[config.mk]
export PLATFORM = asap7
export DESIGN_NAME = multicycle_control
export DESIGN_NICKNAME = d
export VERILOG_FILES = /design/src/rtl/multicycle_control.sv
export SDC_FILE = /design/constraint.sdc
export NUM_CORES = 1
export LEC_CHECK = 0
export BUFFER_PORTS_ARGS = -buffer_cell BUFx2_ASAP7_75t_R
export CORE_MARGIN = 1.2
export CORE_UTILIZATION = 28
export CORNER = TC
export DETAILED_ROUTE_END_ITERATION = 7
export GPL_ROUTABILITY_DRIVEN = 0
export GPL_TIMING_DRIVEN = 0
export REMOVE_ABC_BUFFERS = 1
export SYNTH_ARGS = -nofsm -noshare
export SYNTH_HDL_FRONTEND = slang
export SYNTH_SLANG_ARGS = --single-unit
[constraint.sdc]
# times in ps, capacitances in fF
create_clock -name clk -period 885 [get_ports clk]
set_input_delay 88.5 -clock clk [delete_from_list [all_inputs] [get_ports clk]]
set_output_delay 88.5 -clock clk [all_outputs]
set_load 2 [all_outputs]
[src/rtl/multicycle_control.sv]
// Multicycle control FSM for a small LEGv8-style datapath.
// Ports:
//   clk, reset           - clock; synchronous active-high reset
//   opcode[10:0]         - instruction[31:21] from the instruction register
//   alu_zero             - ALU zero flag, consulted in BRANCH for CBZ
//   imem_ready           - completes the instruction-fetch handshake
//   dmem_ready           - completes a data-memory access
//   imem_req             - instruction fetch request
//   dmem_req, dmem_we    - data request / write enable (STUR)
//   ir_write, pc_write   - load IR / load PC
//   pc_src[1:0]          - 00 = PC+4, 01 = branch target
//   reg_write, mem_to_reg, reg2loc - register-file controls
//   alu_src_b[1:0]       - 00 = register, 01 = extended immediate
//   alu_op[1:0]          - 00 = add, 01 = pass/zero-test, 10 = R-type decode
//   imm_sel[1:0]         - 00 = B, 10 = CB, 11 = D immediate format
//   state[3:0]           - current state code (debug)
//   retired[COUNT_W-1:0] - completed-instruction counter, wraps silently
//   illegal              - sticky unsupported-opcode flag
module multicycle_control #(
  parameter int unsigned COUNT_W = 32
) (
  input  logic               clk,
  input  logic               reset,
  input  logic [10:0]        opcode,
  input  logic               alu_zero,
  input  logic               imem_ready,
  input  logic               dmem_ready,
  output logic               imem_req,
  output logic               dmem_req,
  output logic               dmem_we,
  output logic               ir_write,
  output logic               pc_write,
  output logic [1:0]         pc_src,
  output logic               reg_write,
  output logic               mem_to_reg,
  output logic               reg2loc,
  output logic [1:0]         alu_src_b,
  output logic [1:0]         alu_op,
  output logic [1:0]         imm_sel,
  output logic [3:0]         state,
  output logic [COUNT_W-1:0] retired,
  output logic               illegal
);

  typedef enum logic [3:0] {
    S_FETCH    = 4'd0,
    S_DECODE   = 4'd1,
    S_MEM_ADDR = 4'd2,
    S_MEM_RD   = 4'd3,
    S_LD_WB    = 4'd4,
    S_MEM_WR   = 4'd5,
    S_R_EXEC   = 4'd6,
    S_R_WB     = 4'd7,
    S_BRANCH   = 4'd8
  } state_t;

  state_t cur, nxt;
  logic   retire;
  logic   set_illegal;

  logic is_ldur, is_stur, is_mem, is_r, is_cbz, is_b;

  assign is_ldur = (opcode == 11'b11111000010);
  assign is_stur = (opcode == 11'b11111000000);
  assign is_mem  = is_ldur | is_stur;
  assign is_r    = (opcode == 11'b10001011000) | (opcode == 11'b11001011000) |
                   (opcode == 11'b10001010000) | (opcode == 11'b10101010000);
  assign is_cbz  = (opcode[10:3] == 8'b10110100);
  assign is_b    = (opcode[10:5] == 6'b000101);

  assign state = cur;

  // The IR only loads in FETCH, so opcode stays valid for the whole
  // instruction; MEM_ADDR and BRANCH re-decode it instead of keeping a copy.
  always_comb begin
    imem_req    = 1'b0;
    dmem_req    = 1'b0;
    dmem_we     = 1'b0;
    ir_write    = 1'b0;
    pc_write    = 1'b0;
    pc_src      = 2'b00;
    reg_write   = 1'b0;
    mem_to_reg  = 1'b0;
    reg2loc     = 1'b0;
    alu_src_b   = 2'b00;
    alu_op      = 2'b00;
    imm_sel     = 2'b00;
    retire      = 1'b0;
    set_illegal = 1'b0;
    nxt         = cur;

    if (reset) begin
      // Idle FETCH outputs; imem_ready cannot complete a fetch under reset.
      imem_req = 1'b1;
      nxt      = S_FETCH;
    end else begin
      unique case (cur)
        S_FETCH: begin
          imem_req = 1'b1;
          if (imem_ready) begin
            ir_write = 1'b1;
            pc_write = 1'b1;
            pc_src   = 2'b00;
            nxt      = S_DECODE;
          end
        end
        S_DECODE: begin
          if (is_mem)      imm_sel = 2'b11;
          else if (is_cbz) imm_sel = 2'b10;
          else             imm_sel = 2'b00;
          if (is_mem)               nxt = S_MEM_ADDR;
          else if (is_r)            nxt = S_R_EXEC;
          else if (is_cbz || is_b)  nxt = S_BRANCH;
          else begin
            set_illegal = 1'b1;
            retire      = 1'b1;
            nxt         = S_FETCH;
          end
        end
        S_MEM_ADDR: begin
          alu_src_b = 2'b01;
          alu_op    = 2'b00;
          imm_sel   = 2'b11;
          nxt       = is_stur ? S_MEM_WR : S_MEM_RD;
        end
        S_MEM_RD: begin
          dmem_req = 1'b1;
          if (dmem_ready) nxt = S_LD_WB;
        end
        S_LD_WB: begin
          reg_write  = 1'b1;
          mem_to_reg = 1'b1;
          retire     = 1'b1;
          nxt        = S_FETCH;
        end
        S_MEM_WR: begin
          dmem_req = 1'b1;
          dmem_we  = 1'b1;
          reg2loc  = 1'b1;
          if (dmem_ready) begin
            retire = 1'b1;
            nxt    = S_FETCH;
          end
        end
        S_R_EXEC: begin
          alu_src_b = 2'b00;
          alu_op    = 2'b10;
          nxt       = S_R_WB;
        end
        S_R_WB: begin
          reg_write = 1'b1;
          retire    = 1'b1;
          nxt       = S_FETCH;
        end
        S_BRANCH: begin
          pc_src = 2'b01;
          retire = 1'b1;
          nxt    = S_FETCH;
          if (is_cbz) begin
            reg2loc  = 1'b1;
            alu_op   = 2'b01;
            imm_sel  = 2'b10;
            pc_write = alu_zero;
          end else begin
            imm_sel  = 2'b00;
            pc_write = 1'b1;
          end
        end
        default: nxt = S_FETCH;
      endcase
    end
  end

  always_ff @(posedge clk) begin
    if (reset) begin
      cur     <= S_FETCH;
      retired <= '0;
      illegal <= 1'b0;
    end else begin
      cur <= nxt;
      if (retire)      retired <= retired + COUNT_W'(1);
      if (set_illegal) illegal <= 1'b1;
    end
  end

endmodule

==> results.sh, run 1 <==
export IMPL_post_cts_resize_count=0
export IMPL_wl_m4_um=64
export IMPL_static_leakage_power_nw=37.0
export IMPL_ys_warnings_count=1
export IMPL_cts_root_buffer_cell="BUFx4_ASAP7_75t_R"
export IMPL_critPathKind="input port to output pin"
export IMPL_setup_repair_after_global_routing_missed_its_margin="false"
export IMPL_clk_pin_slew_ps=23
export IMPL_layout_cells_non_filler=442
export IMPL_worstSetupEndpointType="output pin"
export IMPL_clockBufferDepth=2
export IMPL_worstPathRequired_ps=797
export IMPL_critical_path_reg2reg_endpoint="retired[10]"
export IMPL_number_of_pins_exceeding_their_max_slew_limit_in_the_final_report=0
export IMPL_drt_iter0_markers=71
export IMPL_timing_critical_path_buf_inv=3
export IMPL_layout_min_cycle_time_ps=525
export IMPL_grtUsageTotal_pct=4.93
export IMPL_critPathTopFamily="buffers and inverters"
export IMPL_grt_first_pass_wirelength_um=1230
export IMPL_timing_setup_tns_ps=0
export IMPL_hold_slack_ps=60.3
export IMPL_avgRoutedWirePerCell_um=1.73
export IMPL_grt_overflow_total=0
export IMPL_final_min_period_over_clock_period_pct=59.3
export IMPL_cp_num_cells=6
export IMPL_synth_largest_area_cell="DFFHQNx1_ASAP7_75t_R"
export IMPL_numPlacedInstances=436
export IMPL_port_buffers=66
export IMPL_synth_cell_area_um2=35.3
export IMPL_worst_r2r_setup_slack_ps=437
export IMPL_cts_setup_buffers=0
export IMPL_rows=41
export IMPL_synthesis_instances=306
export IMPL_worst_r2r_cell_count=6
export IMPL_worstPathMaxFanout=39
export IMPL_synth_yosys_seq_area_share_pct=30.6
export IMPL_remaining_drc_errors=0
export IMPL_power_density_nw_per_um2=3530
export IMPL_pin_count_of_the_biggest_net_entering_global_routing=40
export IMPL_num_vias=2866
export IMPL_skew_ps=4.00
export IMPL_critical_path_arrival_ps=436
export IMPL_finalHoldViolations=0
export IMPL_area_growth_pct=18.2
export IMPL_clock_latency_ps=55
export IMPL_wl_um=765
export IMPL_critical_path_slowest_cell="INVx1_ASAP7_75t_R"
export IMPL_drive_gt1_share_pct=30.3
export IMPL_htreeDepth=2
export IMPL_max_stage_delay_ps=118
export IMPL_io_pins=69
export IMPL_crit_chain="BUFx2, INVx1, AND5x1, AO21x1, AO21x1, BUFx2"
export IMPL_antenna_violating_nets_post_route=0
export IMPL_ys_seq_elements=37
export IMPL_m3RoutedLength_um=362
export IMPL_cts_sink_count=37
export IMPL_holdPathEnd="retired[3]"
export IMPL_start_kind="input port"
export IMPL_final_hpwl_dp_um=573
export IMPL_min_path_type="flop to flop"
export IMPL_max_cap_violations=0
export IMPL_report_final_setup_viol=0
export IMPL_worst_slew_pin_transition_ps=266
export IMPL_numCtsBuffers=5
export IMPL_design_final_nets=377
export IMPL_whs_path_depth=1
export IMPL_post_synth_cell_area_avg_um2=0.115
export IMPL_max_slew_margin_pct=16.8
export IMPL_viasPerCell=6.48
export IMPL_vertical_extent_of_the_die_um=13.6
export IMPL_design_core_area_um2=124
export IMPL_die_area_um2=186
export IMPL_synth_area_top_cells="DFFHQNx1_ASAP7_75t_R 31%, OR4x1_ASAP7_75t_R 7.5%, INVx1_ASAP7_75t_R 5.7%, NOR2x1_ASAP7_75t_R 5.7%, OAI21x1_ASAP7_75t_R 5.6%"
export IMPL_worst_hold_startpoint="retired[3]"
export IMPL_clock_fmax_mhz=1910
export IMPL_mostFrequentLayoutCell="BUFx2_ASAP7_75t_R"
export IMPL_holdBufCountCts=0
export IMPL_ir_drop_mv=1.02
export IMPL_status="finished, final reports clean"
export IMPL_chipWidth_um=13.6
export IMPL_number_of_antenna_diodes=0
export IMPL_most_frequent_cells_in_the_layout="66 x BUFx2_ASAP7_75t_R, 46 x INVx1_ASAP7_75t_R, 37 x DFFHQNx1_ASAP7_75t_R, 26 x OR4x1_ASAP7_75t_R, 23 x NOR2x1_ASAP7_75t_R"
export IMPL_detailedRoute_firstPassIterationCount=3
export IMPL_synth_cell_types=28
export IMPL_reg2reg_from="state[1]"
export IMPL_synth_top_area_share_pct=30.6
export IMPL_via_count_of_the_first_global_routing_pass=2714
export IMPL_cts_tree="done"
export IMPL_wirelength_m2_um=312
export IMPL_start_util_pct=28.5
==> worst max-delay path by stage <==
stage	startpoint	endpoint	slack, ps
after global routing	reset	imm_sel[1]	338
after floorplan	state[1]	retired[8]	481
after detailed placement	reset	imm_sel[1]	360
final	reset	imm_sel[1]	360
after global placement	reset	imm_sel[1]	360
after CTS	reset	imm_sel[1]	358
==> cells in the mapped netlist <==
library cell          count
AOI21x1_ASAP7_75t_R       8
XOR2x2_ASAP7_75t_R        1
OR4x1_ASAP7_75t_R        26
XNOR2x2_ASAP7_75t_R       4
NOR3x1_ASAP7_75t_R        1
OR3x1_ASAP7_75t_R        18
INVx1_ASAP7_75t_R        46
NAND2x1_ASAP7_75t_R      16
OAI21x1_ASAP7_75t_R      17
AOI211x1_ASAP7_75t_R      3
AND5x1_ASAP7_75t_R        2
AOI221x1_ASAP7_75t_R      3
AOI22x1_ASAP7_75t_R       2
OA33x2_ASAP7_75t_R        1
AND4x1_ASAP7_75t_R        7
AND3x1_ASAP7_75t_R       15
AND2x2_ASAP7_75t_R        7
OR2x2_ASAP7_75t_R         8
TIELOx1_ASAP7_75t_R       1
BUFx2_ASAP7_75t_R        17
NAND3x1_ASAP7_75t_R       1
NOR2x1_ASAP7_75t_R       23
OR5x1_ASAP7_75t_R         9
DFFHQNx1_ASAP7_75t_R     37
AO21x1_ASAP7_75t_R       15
OA21x2_ASAP7_75t_R       10
BUFx6f_ASAP7_75t_R        2
OA211x2_ASAP7_75t_R       6
==> layer usage <==
metal | share of wire [%] | GRT usage, % | vias up
M1 | - | - | 1176
M2 | 41 | 11.1 | 1508
M3 | 47 | 9.69 | 149
M4 | 8.4 | 1.83 | 33
M5 | 3.4 | 1.42 | 0
M6 | 0 | 0 | 0
M7 | 0 | 0 | -
==> where the power goes <==
part	total [mW]	internal [mW]	switching [mW]
registers	0.0607	0.0544	0.00630
clock network	0.0310	0.0150	0.0160
logic	0.0558	0.0236	0.0322
==> area by class of cell <==
| type | instances | area (um^2) |
|---|---|---|
| Multi-Input combinational cell | 203 | 20.9 |
| Inverter | 46 | 2.01 |
| Clock buffer | 6 | 0.714 |
| Tap cell | 82 | 2.39 |
| Fill cell | 615 | 82.0 |
| Timing Repair Buffer | 66 | 4.81 |
| Tie cell | 2 | 0.0875 |
| Sequential cell | 37 | 10.8 |
==> logic make-up after synthesis <==
kind of cell	count (synthesis)	share of synthesized area [%]
simple gates	133	35.7
compound gates	65	21.3
other cells	1	0.124
buf+inv	65	10.0
flops	37	30.6
xor+xnor	5	2.27
==> state kept, by name (all words and copies together), names as in the netlist <==
| signal | flops |
|---|---|
| illegal | 1 |
| state | 4 |
| retired | 32 |
==> per-stage QoR <==
stage	util (%)	power, mW	instance area (um^2)	worst slack (ps)
detailed placement	33.1	0.119	41.0	360
global placement	33.1	0.118	41.0	360
CTS	33.7	0.149	41.7	358
global route	33.7	0.152	41.7	338
floorplan	-	0.105	33.8	481
finish	33.7	0.147	41.7	360
Note: power is estimated with default switching activity, not from simulation.
==> run 2: changes to the inputs <==
==> constraint.sdc (replaced) <==
# times in ps, capacitances in fF
create_clock -name clk -period 440 [get_ports clk]
set_input_delay 44 -clock clk [delete_from_list [all_inputs] [get_ports clk]]
set_output_delay 44 -clock clk [all_outputs]
set_load 2 [all_outputs]
==> results.sh, run 2 (same netlist as run 1, synthesis figures left out) <==
export IMPL_layout_min_cycle_time_ps=396
export IMPL_cts_root_buffer_cell="BUFx4_ASAP7_75t_R"
export IMPL_critical_path_arrival_ps=435
export IMPL_static_leakage_power_nw=37.2
export IMPL_vertical_extent_of_the_die_um=13.6
export IMPL_clk_pin_slew_ps=21
export IMPL_fin_util_pct=33.8
export IMPL_n_fill_cell=614
export IMPL_min_path_type="input port to flop"
export IMPL_worstPathRequired_ps=479
export IMPL_avgRoutedWirePerCell_um=1.81
export IMPL_worst_slew_pin_transition_ps=180
export IMPL_port_buffers=66
export IMPL_final_critical_path_setup_slack_ps=44.5
export IMPL_via_count_of_the_first_global_routing_pass=2743
export IMPL_clock_fmax_mhz=2530
export IMPL_ir_drop_mv=2.05
export IMPL_cts_setup_buffers=0
export IMPL_grt_overflow_total=0
export IMPL_mostFrequentLayoutCell="BUFx2_ASAP7_75t_R"
export IMPL_htreeDepth=2
export IMPL_number_of_pins_exceeding_their_max_slew_limit_in_the_final_report=0
export IMPL_antenna_violating_nets_post_route=0
export IMPL_detailedRoute_firstPassIterationCount=3
export IMPL_drt_iter0_markers=86
export IMPL_drive_gt1_share_pct=30.5
export IMPL_power_density_nw_per_um2=7100
export IMPL_wl_um=800
export IMPL_setup_repair_after_global_routing_missed_its_margin="false"
export IMPL_clock_latency_ps=56
export IMPL_final_min_period_over_clock_period_pct=89.9
export IMPL_grt_first_pass_wirelength_um=1270
export IMPL_most_frequent_cells_in_the_layout="66 x BUFx2_ASAP7_75t_R, 45 x INVx1_ASAP7_75t_R, 37 x DFFHQNx1_ASAP7_75t_R, 26 x OR4x1_ASAP7_75t_R, 23 x NOR2x1_ASAP7_75t_R"
export IMPL_critPathKind="flop to flop"
export IMPL_skew_ps=4.23
export IMPL_remaining_drc_errors=0
export IMPL_io_pins=69
export IMPL_grtUsageTotal_pct=5.18
export IMPL_pin_count_of_the_biggest_net_entering_global_routing=40
export IMPL_holdBufCountCts=0
export IMPL_critical_path_slowest_cell="DFFHQNx1_ASAP7_75t_R"
export IMPL_die_area_um2=186
export IMPL_start_util_pct=28.5
export IMPL_chipWidth_um=13.6
export IMPL_largest_reg_flops=32
export IMPL_max_flop_register="retired"
export IMPL_area_growth_pct=18.7
export IMPL_num_vias=2923
export IMPL_timing_critical_path_buf_inv=1
export IMPL_report_final_setup_viol=0
export IMPL_final_hpwl_dp_um=573
export IMPL_crit_chain="INVx1, OA211x2, AO21x1, AOI22x1, NOR2x1, AOI211x1"
export IMPL_dp_worst_setup_slack_ps=-9.18
export IMPL_max_stage_delay_ps=98
export IMPL_cts_sink_count=37
export IMPL_report_power_total_mw=0.297
export IMPL_status="finished, final reports clean"
export IMPL_max_slew_margin_pct=43.6
export IMPL_number_of_antenna_diodes=0
export IMPL_clockBufferDepth=2
export IMPL_timing_setup_tns_ps=0
export IMPL_numCtsBuffers=5
export IMPL_cts_tree="done"
export IMPL_rows=41
export IMPL_worstPathMaxFanout=15
export IMPL_design_core_area_um2=124
export IMPL_viasPerCell=6.60
export IMPL_critPathTopFamily="compound AO/OA/AOI/OAI gates"
export IMPL_start_kind="flop"
export IMPL_worstSetupEndpointType="flop"
export IMPL_numPlacedInstances=436
export IMPL_layout_cells_non_filler=443
export IMPL_finalHoldViolations=0
export IMPL_max_cap_violations=0
export IMPL_design_final_nets=378
==> run 2: cell count changes in the layout (fill, tap and decap cells not counted), sizes merged <==
cell / delta
AOI22: +1
==> run 2: cell type report <==
cell class | count | area [um^2] | area share, %
Multi-Input combinational cell | 204 | 21.1 | 50.3
Tie cell | 2 | 0.0875 | 0.209
Clock buffer | 6 | 0.714 | 1.71
Timing Repair Buffer | 66 | 4.81 | 11.5
Inverter | 46 | 2.03 | 4.84
Tap cell | 82 | 2.39 | 5.71
Sequential cell | 37 | 10.8 | 25.8
==> run 2: path summary, 6_finish.rpt <==
check             startpoint     endpoint  slack (ps)  depth (start not counted)
setup / recovery    state[1]  retired[17]          44                          6
hold / removal     opcode[7]     state[3]          33                          3
setup reg to reg    state[1]  retired[17]          44                          6
hold reg to reg   retired[3]   retired[3]          60                          1
==> run 2: metrics by stage <==
stage | hold WS [ps] | cell area, um^2
global route | 32.2 | 41.9
global placement | 60.6 | 41.0
floorplan | 38.7 | 33.8
finish | 33.3 | 41.9
CTS | 32.1 | 41.9
detailed placement | 60.9 | 41.0
==> run 2: worst register-to-register path: stages (launching register included) <==
cell and delay [ps]:
DFFHQNx1_ASAP7_75t_R 98, INVx1_ASAP7_75t_R 53, OA211x2_ASAP7_75t_R 43, AO21x1_ASAP7_75t_R 38
AOI22x1_ASAP7_75t_R 78, NOR2x1_ASAP7_75t_R 48, AOI211x1_ASAP7_75t_R 22
==> run 2: layer usage <==
metal  part of all wire [%]  global-route usage [%]  wire [um]  up-vias
M7                        0                       0          0        -
M6                        0                       0          0        0
M5                      3.3                    1.42         26        0
M4                      9.9                    2.31         79       33
M3                       46                    10.0        368      161
M2                       41                    11.6        326     1548
M1                        -                       -          -     1181
==> run 2: repair_timing <==
| action | in CTS | in global routing |
|---|---|---|
| endpoints found under the setup margin | 5 | 1 |
| pin swaps | 1 | 0 |
| resized for setup | 0 | 1 |
| cloned | 1 | 0 |
| endpoints found under the hold margin | 0 | 0 |
==> run 2: power by group <==
group / leakage (nW) / internal [mW] / switching, mW / total (mW)
registers: 8.12 / 0.109 / 0.0125 / 0.122
clock network: 0.904 / 0.0302 / 0.0322 / 0.0624
logic: 28.2 / 0.0474 / 0.0657 / 0.113
